**config.mk**
```make
export PLATFORM = asap7
export DESIGN_NAME = spike_event_fifo
export DESIGN_NICKNAME = d
export VERILOG_FILES = /design/src/rtl/spike_event_fifo.sv
export SDC_FILE = /design/constraint.sdc
export NUM_CORES = 1
export LEC_CHECK = 0
export BUFFER_PORTS_ARGS = -buffer_cell BUFx2_ASAP7_75t_R
export CORE_MARGIN = 1.5
export CORE_UTILIZATION = 45
export CORNER = BC
export CTS_CLUSTER_SIZE = 30
export DETAILED_ROUTE_END_ITERATION = 10
export GPL_TIMING_DRIVEN = 0
export HOLD_SLACK_MARGIN = 5.0
export PLACE_DENSITY = 0.72
export REMOVE_ABC_BUFFERS = 1
export SLEW_MARGIN = 20
export SYNTH_ARGS = -nofsm -noshare
export SYNTH_HDL_FRONTEND = slang
export SYNTH_SLANG_ARGS = --single-unit
```
**constraint.sdc**
```tcl
# times in ps, capacitances in fF
create_clock -name clk -period 210 [get_ports clk]
set_input_delay 10.5 -clock clk [delete_from_list [all_inputs] [get_ports clk]]
set_output_delay 10.5 -clock clk [all_outputs]
set_load 5 [all_outputs]
```
**src/rtl/spike_event_fifo.sv**
```systemverilog
// -----------------------------------------------------------------------------
// spike_event_fifo
//
// Captures rising edges of an upstream spike line as time-stamped events and
// queues them in a small FIFO for a downstream consumer.
//
// Each stored word is {timestamp, state}. The timestamp field is the value of
// the free-running counter in the capture cycle, before it increments. The
// state field is the 8-bit membrane state sampled in the same cycle.
//
// If an event arrives while the FIFO is full and nothing is being popped, the
// event is dropped. A drop sets a sticky overflow flag and increments a
// saturating drop counter.
//
// Ports
//   clk        sole clock; all state updates on the rising edge
//   rst_n      synchronous reset, active HIGH (1 = reset)
//   en         enables timestamp counting and event capture
//   spike      spike level from the upstream neuron
//   state      membrane state, sampled together with the event
//   clr        clears overflow and drop_cnt; does not touch FIFO or timestamp
//   out_ready  consumer accepts the head entry
//   out_valid  FIFO non-empty; out_data holds the oldest entry
//   out_data   head entry {timestamp, state}, timestamp in the MSBs
//   count      current occupancy, 0..DEPTH
//   overflow   sticky: at least one event dropped since reset/clr
//   drop_cnt   dropped events, saturating at 255
//   timestamp  free-running time counter
// -----------------------------------------------------------------------------
module spike_event_fifo #(
    parameter int DEPTH = 8,
    parameter int TS_W  = 8
) (
    input  logic                      clk,
    input  logic                      rst_n,
    input  logic                      en,
    input  logic                      spike,
    input  logic [7:0]                state,
    input  logic                      clr,
    input  logic                      out_ready,
    output logic                      out_valid,
    output logic [TS_W+7:0]           out_data,
    output logic [$clog2(DEPTH):0]    count,
    output logic                      overflow,
    output logic [7:0]                drop_cnt,
    output logic [TS_W-1:0]           timestamp
);

    localparam int AW = $clog2(DEPTH);
    localparam int CW = AW + 1;
    localparam int DW = TS_W + 8;

    logic [DW-1:0]   mem [DEPTH];
    logic [AW-1:0]   wr_ptr_reg;
    logic [AW-1:0]   rd_ptr_reg;
    logic [CW-1:0]   count_reg;
    logic [TS_W-1:0] ts_reg;
    logic            spike_d_reg;
    logic            overflow_reg;
    logic [7:0]      drop_cnt_reg;

    logic event_hit;
    logic push_req;
    logic pop;
    logic full;
    logic accept;
    logic drop;

    // A spike held high produces one event: only the low-to-high transition counts.
    assign event_hit = spike & ~spike_d_reg;
    assign push_req  = event_hit & en;
    assign pop       = (count_reg != '0) & out_ready;
    assign full      = (count_reg == CW'(DEPTH));
    // When full, a simultaneous pop frees the slot the new entry lands in.
    assign accept    = push_req & (~full | pop);
    assign drop      = push_req & full & ~pop;

    // Storage has no reset. Entries are only observable through count/out_valid.
    always_ff @(posedge clk) begin
        if (!rst_n && accept) begin
            mem[wr_ptr_reg] <= {ts_reg, state};
        end
    end

    always_ff @(posedge clk) begin
        if (rst_n) begin
            wr_ptr_reg   <= '0;
            rd_ptr_reg   <= '0;
            count_reg    <= '0;
            ts_reg       <= '0;
            spike_d_reg  <= 1'b0;
            overflow_reg <= 1'b0;
            drop_cnt_reg <= '0;
        end else begin
            // Edge history tracks spike every cycle, even while en is low.
            spike_d_reg <= spike;

            if (en) begin
                ts_reg <= ts_reg + TS_W'(1);
            end

            // DEPTH is a power of two, so pointer wrap is the natural rollover.
            if (accept) begin
                wr_ptr_reg <= wr_ptr_reg + AW'(1);
            end
            if (pop) begin
                rd_ptr_reg <= rd_ptr_reg + AW'(1);
            end

            if (accept && !pop) begin
                count_reg <= count_reg + CW'(1);
            end else if (pop && !accept) begin
                count_reg <= count_reg - CW'(1);
            end

            // A drop in the same cycle as clr wins: the clear is applied
            // first, and then this drop is recorded.
            if (drop) begin
                overflow_reg <= 1'b1;
                if (clr) begin
                    drop_cnt_reg <= 8'd1;
                end else if (drop_cnt_reg != 8'hFF) begin
                    drop_cnt_reg <= drop_cnt_reg + 8'd1;
                end
            end else if (clr) begin
                overflow_reg <= 1'b0;
                drop_cnt_reg <= '0;
            end
        end
    end

    assign out_valid = (count_reg != '0);
    assign out_data  = mem[rd_ptr_reg];
    assign count     = count_reg;
    assign overflow  = overflow_reg;
    assign drop_cnt  = drop_cnt_reg;
    assign timestamp = ts_reg;

endmodule

```
==> metrics.md, run 1 <==
| Metric | Value |
|---|---|
| Compound-Gate Fraction of Synth Area | 26.42% |
| Hold_sp | state[3] |
| CP max FO | 8 |
| Ys Warns | 1 |
| Remaining DRCs | 0 |
| Pre-CTS WS | -160.0 ps |
| Antenna Nets Post-Route | 0 |
| Syn avg cell area | 0.1234 um^2 |
| DRT iter0 DRCs | 174 |
| Clk buf depth | 2 |
| Sink Count | 159 |
| CP Capture Type | output pin |
| Most common cell in the synthesized netlist | DFFHQNx1 |
| Worst Skew | 4.382 ps |
| Crit path required time | 200 ps |
| Area growth syn-to-layout | 18.84% |
| Grt ovf | 0 |
| Max-slew violations | 0 |
| Synth Cell Area | 112.9 um^2 |
| Top post-synthesis cells by area | DFFHQNx1, AO21x1, AND3x1 |
| Clock insertion delay at the later pin of the skew report | 64 ps |
| MaxCap Viol Count | 0 |
| Clock slew at reported path FFs | 14 ps |
| Vias in the first global route | 7,741 |
| Vias/cell | 7.771 |
| Root Driver | BUFx4 |
| Worst rel slew slack | 53.00% |
| WL final | 2846 um |
| First-pass GRT wire length | 4193 um |
| Worst R2R End | mem[4][2]$_DFFE_PP_ |
| Final period utilization | 119.5% |
| Status | complete, but fails checks |
| Share of layout cells above drive strength 1 | 36.14% |
| XOR/XNOR share of the synthesized area | 0.7101% |
| Hold Path Depth | 5 |
| Failing checks | negative setup slack |
| Register-to-Register Path Depth | 4 |
| Combinational power share | 35.0% |
| Worst Path Arrival | 241 ps |
| Kind of critical path | reg -> out |
| Synthesized flop and latch total | 159 |
| CTS Buf Count | 17 |
| Post-synthesis adder-cell area fraction | 0.1808% |
| Fin. Hold Viols | 0 |
| Die X | 18.84 um |
| Clock network fraction of total power | 31.1% |
| Final setup TNS | -613.1 ps |
| Leak | 100.9 nW |
| Simple logic cell fraction of the synthesized area | 20.70% |
| Row cnt | 58 |
| FF-to-FF setup slack | -0.2 ps |
| Largest net degree at the start of global routing | 35 |
| Fin crit period | 251.0 ps |
| GPL Wtd Cong | 0.5388 |
| Drt wl/cell | 2.479 um |
| H-tree levels | 4 |
| I/O pin cnt | 52 |
| Distinct cells, synth | 31 |
| Total GRT Usage | 9.245% |
| Reg2reg start | count[2]$_SDFFE_PP0P_ |
| Max Clk Rate | 3.984 GHz |
| Final worst slack | -41.00 ps |
| Sw frac | 30.78% |
| Async SR Flop Fraction | 0% |
| PwrDens | 30,320 mW/mm^2 |
| Die Area | 355.0 um^2 |
| Final setup vio count | 17 |
| Seq/Total Area, Yosys | 41.06% |
| RSZ-0062 raised after global routing | true |
| CTS tree | built |
| Yosys top cell area share | 41.06% |
| Ys flop type | DFFHQNx1 |
| Hold slack | 6.585 ps |
| Yosys top cell by area | DFFHQNx1 |
| Antenna diode count | 0 |
| Nets | 1,034 |
| VDD IR max | 16,820 uV |
| WHS Endpoint | mem[4][3]$_DFFE_PP_ |
| Hold/Removal Path Class | in -> reg |
| HPWL Detailed | 1344 um |
| Crit start category | flop |
| Vias | 8,921 |
| Port bufs | 51 |
| Initial Utilization | 45.57% |
| Seq pwr share | 33.9% |
| Worst-Margin Slew | 150.4 ps |
| Internal power | 2.817 mW |
| Mapped Cells | 915 |
| Top cells by count, synth | DFFHQNx1, INVx1, AO21x1 |
| Max reg flops | 128 |
| Core area | 247.8 um^2 |
| Largest family of logic cells by synthesized area | compound AO/OA/AOI/OAI gates |
| Switch Pwr | 1.252 mW |
| Die Span Y | 18.84 um |
| DRT Pass-1 Iters | 4 |
[cell type report]
type | instances | area, um^2
inverters | 129 | 5.788
fillers | 1200 | 113.6
clock inverters | 9 | 1.371
multi-input cells | 561 | 55.78
well taps | 116 | 3.383
repair buffers | 151 | 16.14
clock buffers | 23 | 5.263
flip-flops and latches | 159 | 46.47
[layer usage]
layer	wire [um]	global-route usage [%]	up-vias
M1	-	-	3308
M2	1031	21.79	4884
M3	1391	18.48	660
M4	368	2.675	67
M5	55	1.976	2
M6	0	0	0
M7	0	0	-
[power by group through the flow]
stage	sequential (mW)	combinational [mW]	clock [mW]
after floorplan	1.48	0.818	0
after global placement	1.51	1.01	0
after detailed placement	1.44	1.05	0
after CTS	1.39	1.37	1.26
after global routing	1.38	1.47	1.29
final	1.38	1.43	1.26
[worst max-delay path, cell delays in order, from the launching register on]
cell and delay (ps):
DFFHQNx3 56, BUFx16f 23, BUFx4f 18, OA211x2 26, OR3x1 20, OA21x2 14
BUFx6f 15
[cell families after synthesis]
group,Yosys count
adder cells (fa/ha/maj),1
XOR/XNOR,5
flip-flops,159
buffers and inverters,202
AO/OA/AOI/OAI,290
AND/OR/NAND/NOR,258
[through the flow]
step	utilization [%]	power, mW	cell area [um^2]	instances
2_1_floorplan	-	2.302	106.2	842
3_3_place_gp	45.73	2.517	113.3	1009
3_5_place_dp	46.26	2.491	114.6	1013
4_1_cts	53.54	4.019	132.7	1136
5_1_grt	54.16	4.148	134.2	1148
6_report	54.16	4.069	134.2	1148
[how the worst max path moves through the flow]
stage | to | startpoint | slack (ps) | cells past startpoint
after floorplan | out_data[0] | flop | -169 | 4
after global placement | out_data[12] | flop | -285 | 5
after detailed placement | mem[0][3]$_DFFE_PP_ | rst_n | -160 | 5
after CTS | out_data[2] | flop | -40 | 6
after global routing | out_data[4] | flop | -48 | 7
final | out_data[13] | flop | -41 | 6
[timing repair]
| action | 4_1_cts | 5_1_grt |
|---|---|---|
| resized for setup | 87 | 13 |
| endpoints found under the setup margin | 149 | 96 |
| gates cloned | 14 | 4 |
| hold buffers | 47 | 1 |
| setup buffers | 30 | 9 |
| pin swaps | 11 | 2 |
| endpoints found under the hold margin | 86 | 1 |
[layout by cell type (no fill, tap or decap), types with 5 or more instances in the layout]
master,instances
DFFHQNx1,153
INVx1,126
AO21x1,115
AND3x1,92
BUFx2,83
OA211x2,63
OA21x2,62
NAND2x1,60
AOI21x1,33
BUFx6f,31
OR3x1,25
NOR2x1,22
BUFx3,20
BUFx10,18
AND2x2,17
AO21x2,10
NAND2x2,8
OR4x1,8
OAI21x1,8
OR2x2,5
DFFHQNx2,5
BUFx4f,5
BUFx12f,5
Note: power is estimated with default switching activity, not from simulation.
==> inputs of run 2 (changes only) <==
--- a/config.mk
+++ b/config.mk
@@ -7,13 +7,13 @@
 export LEC_CHECK = 0
 export BUFFER_PORTS_ARGS = -buffer_cell BUFx2_ASAP7_75t_R
 export CORE_MARGIN = 1.5
-export CORE_UTILIZATION = 45
+export CORE_UTILIZATION = 49
 export CORNER = BC
 export CTS_CLUSTER_SIZE = 30
 export DETAILED_ROUTE_END_ITERATION = 10
 export GPL_TIMING_DRIVEN = 0
 export HOLD_SLACK_MARGIN = 5.0
-export PLACE_DENSITY = 0.72
+export PLACE_DENSITY = 0.77
 export REMOVE_ABC_BUFFERS = 1
 export SLEW_MARGIN = 20
 export SYNTH_ARGS = -nofsm -noshare
==> run 2 against run 1 <==
The flow still finishes with violations (negative setup slack); clock skew is 0.28 ps lower; global-route usage increased by 1.1 points; via count down 0.40%; design area is 0.48% higher; wire length decreased by 0.67%; register-to-register slack about the same; first-iteration DRC count is 15% higher; non-clock buffer count increased by 6; sequential power hardly changed; die area fell by 6.9%.
==> metrics.md, run 2 (synthesis gave the netlist of run 1 again) <==
| Metric | Value |
|---|---|
| Fin. Hold Viols | 0 (unchanged) |
| Vias | 8,885 (-0.40%) |
| Worst path cell trace | BUFx16f, BUFx12f, NAND2x1, OA211x2, AO21x1, OA21x2, BUFx6f |
| Commonest non-fill, non-tap cell in the layout | DFFHQNx1 |
| Share of layout cells above drive strength 1 | 36.74% (+0.60 points) |
| GPL Wtd Cong | 0.5410 (+0.41%) |
| Hold slack | 7.773 ps (+1.188 ps) |
| Worst Path Arrival | 236 ps (-5 ps) |
| Failing checks | negative setup slack |
| WL final | 2827 um (-0.67%) |
| Max Clk Rate | 4.064 GHz (+2.0%) |
| Layout Utilization | 60.05% (+5.9 points) |
| Largest net degree at the start of global routing | 35 (unchanged) |
| RSZ-0062 raised after global routing | true |
| Leak | 103.2 nW (+2.3%) |
| Design area | 134.8 um^2 (+0.48%) |
| PwrDens | 30,120 mW/mm^2 (-0.67%) |
| Total GRT Usage | 10.37% (+1.1 points) |
| Kind of critical path | reg -> out |
| Nets | 1,041 (+0.68%) |
| CP Capture Type | output pin |
| DRT iter0 DRCs | 200 (+15%) |
| Port bufs | 51 (unchanged) |
| CP max FO | 15 (+7) |
| I/O pin cnt | 52 (unchanged) |
| Worst Skew | 4.103 ps (-0.2794 ps) |
| Antenna Nets Post-Route | 0 (unchanged) |
| Crit start category | flop |
| Commonest non-fill, non-tap cells in the layout | DFFHQNx1, INVx1, AO21x1, AND3x1, BUFx2 |
| Max-slew violations | 0 (unchanged) |
| Fin crit period | 246.0 ps (-4.954 ps) |
| First-pass GRT wire length | 4264 um (+1.7%) |
| Drt wl/cell | 2.465 um (-0.58%) |
| MaxCap Viol Count | 0 (unchanged) |
| VDD IR max | 8632 uV (-49%) |
| H-tree levels | 4 (unchanged) |
| Die X | 18.18 um (-3.5%) |
| Row cnt | 55 (-5.2%) |
| CP peak stage delay | 49 ps (-7 ps) |
| Clock insertion delay at the later pin of the skew report | 63 ps (about the same) |
| DRT Pass-1 Iters | 4 (unchanged) |
| Reg2reg start | wr_ptr_reg[2]$_SDFFE_PP0P_ |
| Placed Instance Area | 114.5 um^2 (-0.15%) |
| Die Span Y | 18.18 um (-3.5%) |
| Remaining DRCs | 0 (unchanged) |
| Final worst slack | -36.05 ps (+4.954 ps) |
| Status | complete, but fails checks |
| CP max-delay cell | DFFHQNx2 |
| Grt ovf | 0 (unchanged) |
| Worst-Margin Slew | 150.7 ps (+0.2971 ps) |
| Root Driver | BUFx4 |
| Vias in the first global route | 7,874 (+1.7%) |
| CTS tree | built |
| HPWL Detailed | 1298 um (-3.4%) |
| Vias/cell | 7.746 (-0.32%) |
| Initial Utilization | 50.29% (+4.7 points) |
| Hold/Removal Path Class | in -> reg |
| Clk buf depth | 2 (unchanged) |
| Max reg flops | 128 (unchanged) |
| Worst rel slew slack | 52.91% (-0.093 points) |
| Area growth syn-to-layout | 19.41% |
| Final period utilization | 117.2% (-2.4 points) |
| Hold_sp | state[7] |
| Sink Count | 159 (unchanged) |
| CTS Buf Count | 17 (unchanged) |
| Final setup vio count | 22 (+5) |
| Crit path required time | 200 ps (about the same) |
| Antenna diode count | 0 (unchanged) |
| Core area | 224.5 um^2 (-9.4%) |
| Die Area | 330.5 um^2 (-6.9%) |
| Clock slew at reported path FFs | 13 ps (-2 ps) |
## run 2: cell count changes in the layout (fill, tap and decap cells not counted), sizes merged
cell and delta:
BUF +8, CKINVDC -2, INV -1
## run 2: final cells by class
| class | count | area, um^2 |
|---|---|---|
| Fill cell | 1060 | 89.70 |
| Multi-Input combinational cell | 561 | 55.96 |
| Sequential cell | 159 | 46.45 |
| Timing Repair Buffer | 157 | 17.55 |
| Inverter | 129 | 5.817 |
| Clock buffer | 25 | 5.249 |
| Tap cell | 110 | 3.208 |
| Clock inverter | 5 | 0.4520 |
| Timing Repair inverter | 1 | 0.1458 |
## run 2: worst max-delay path, delay by kind of cell (launching register included)
kind / cells / cell delay, ps
flip-flops: 1 / 49
buffers and inverters: 3 / 51
AO/OA/AOI/OAI: 3 / 62
AND/OR/NAND/NOR: 1 / 7
## run 2: path summary, 6_finish.rpt
kind                         endpoint  slack, ps  depth (start not counted)
setup / recovery         out_data[13]        -36                          7
setup reg to reg  mem[5][8]$_DFFE_PP_         -1                          5
hold / removal    mem[4][7]$_DFFE_PP_          8                          5
hold reg to reg   mem[0][9]$_DFFE_PP_         38                          1
## run 2: layer usage
metal / part of all wire, % / vias to the layer above / GRT usage [%] / wire (um)
M2: 35 / 4776 / 24.16 / 983
M4: 15 / 71 / 3.253 / 414
M6: 0 / 0 / 0 / 0
M5: 1.8 / 0 / 1.793 / 51
M7: 0 / - / 0 / 0
M3: 49 / 717 / 21.12 / 1377
M1: - / 3321 / - / -
## run 2: what timing repair did
item                       4_1_cts  5_1_grt
resized for setup              102       11
hold endpoints to repair        85        4
hold buffers                    46        4
pin swaps                       19        6
setup buffers                   36        2
cloned                          21        1
setup endpoints to repair      149       71
## run 2: stage by stage
step	total power, mW	TNS [ps]	setup slack [ps]	cells
finish	4.061	-540.6	-36.05	1147
global route	4.147	-648.1	-42.58	1147
CTS	4.014	-503.1	-33.61	1140
detailed placement	2.490	-14208	-157.9	1007
global placement	2.512	-17966	-282.4	1003
floorplan	2.302	-7559	-168.8	842
## run 2: power breakdown
group	internal, mW	leakage, nW	total, mW	switching [mW]
logic	0.816	72.6	1.50	0.685
clock network	0.716	5.37	1.18	0.461
registers	1.30	25.2	1.38	0.0806
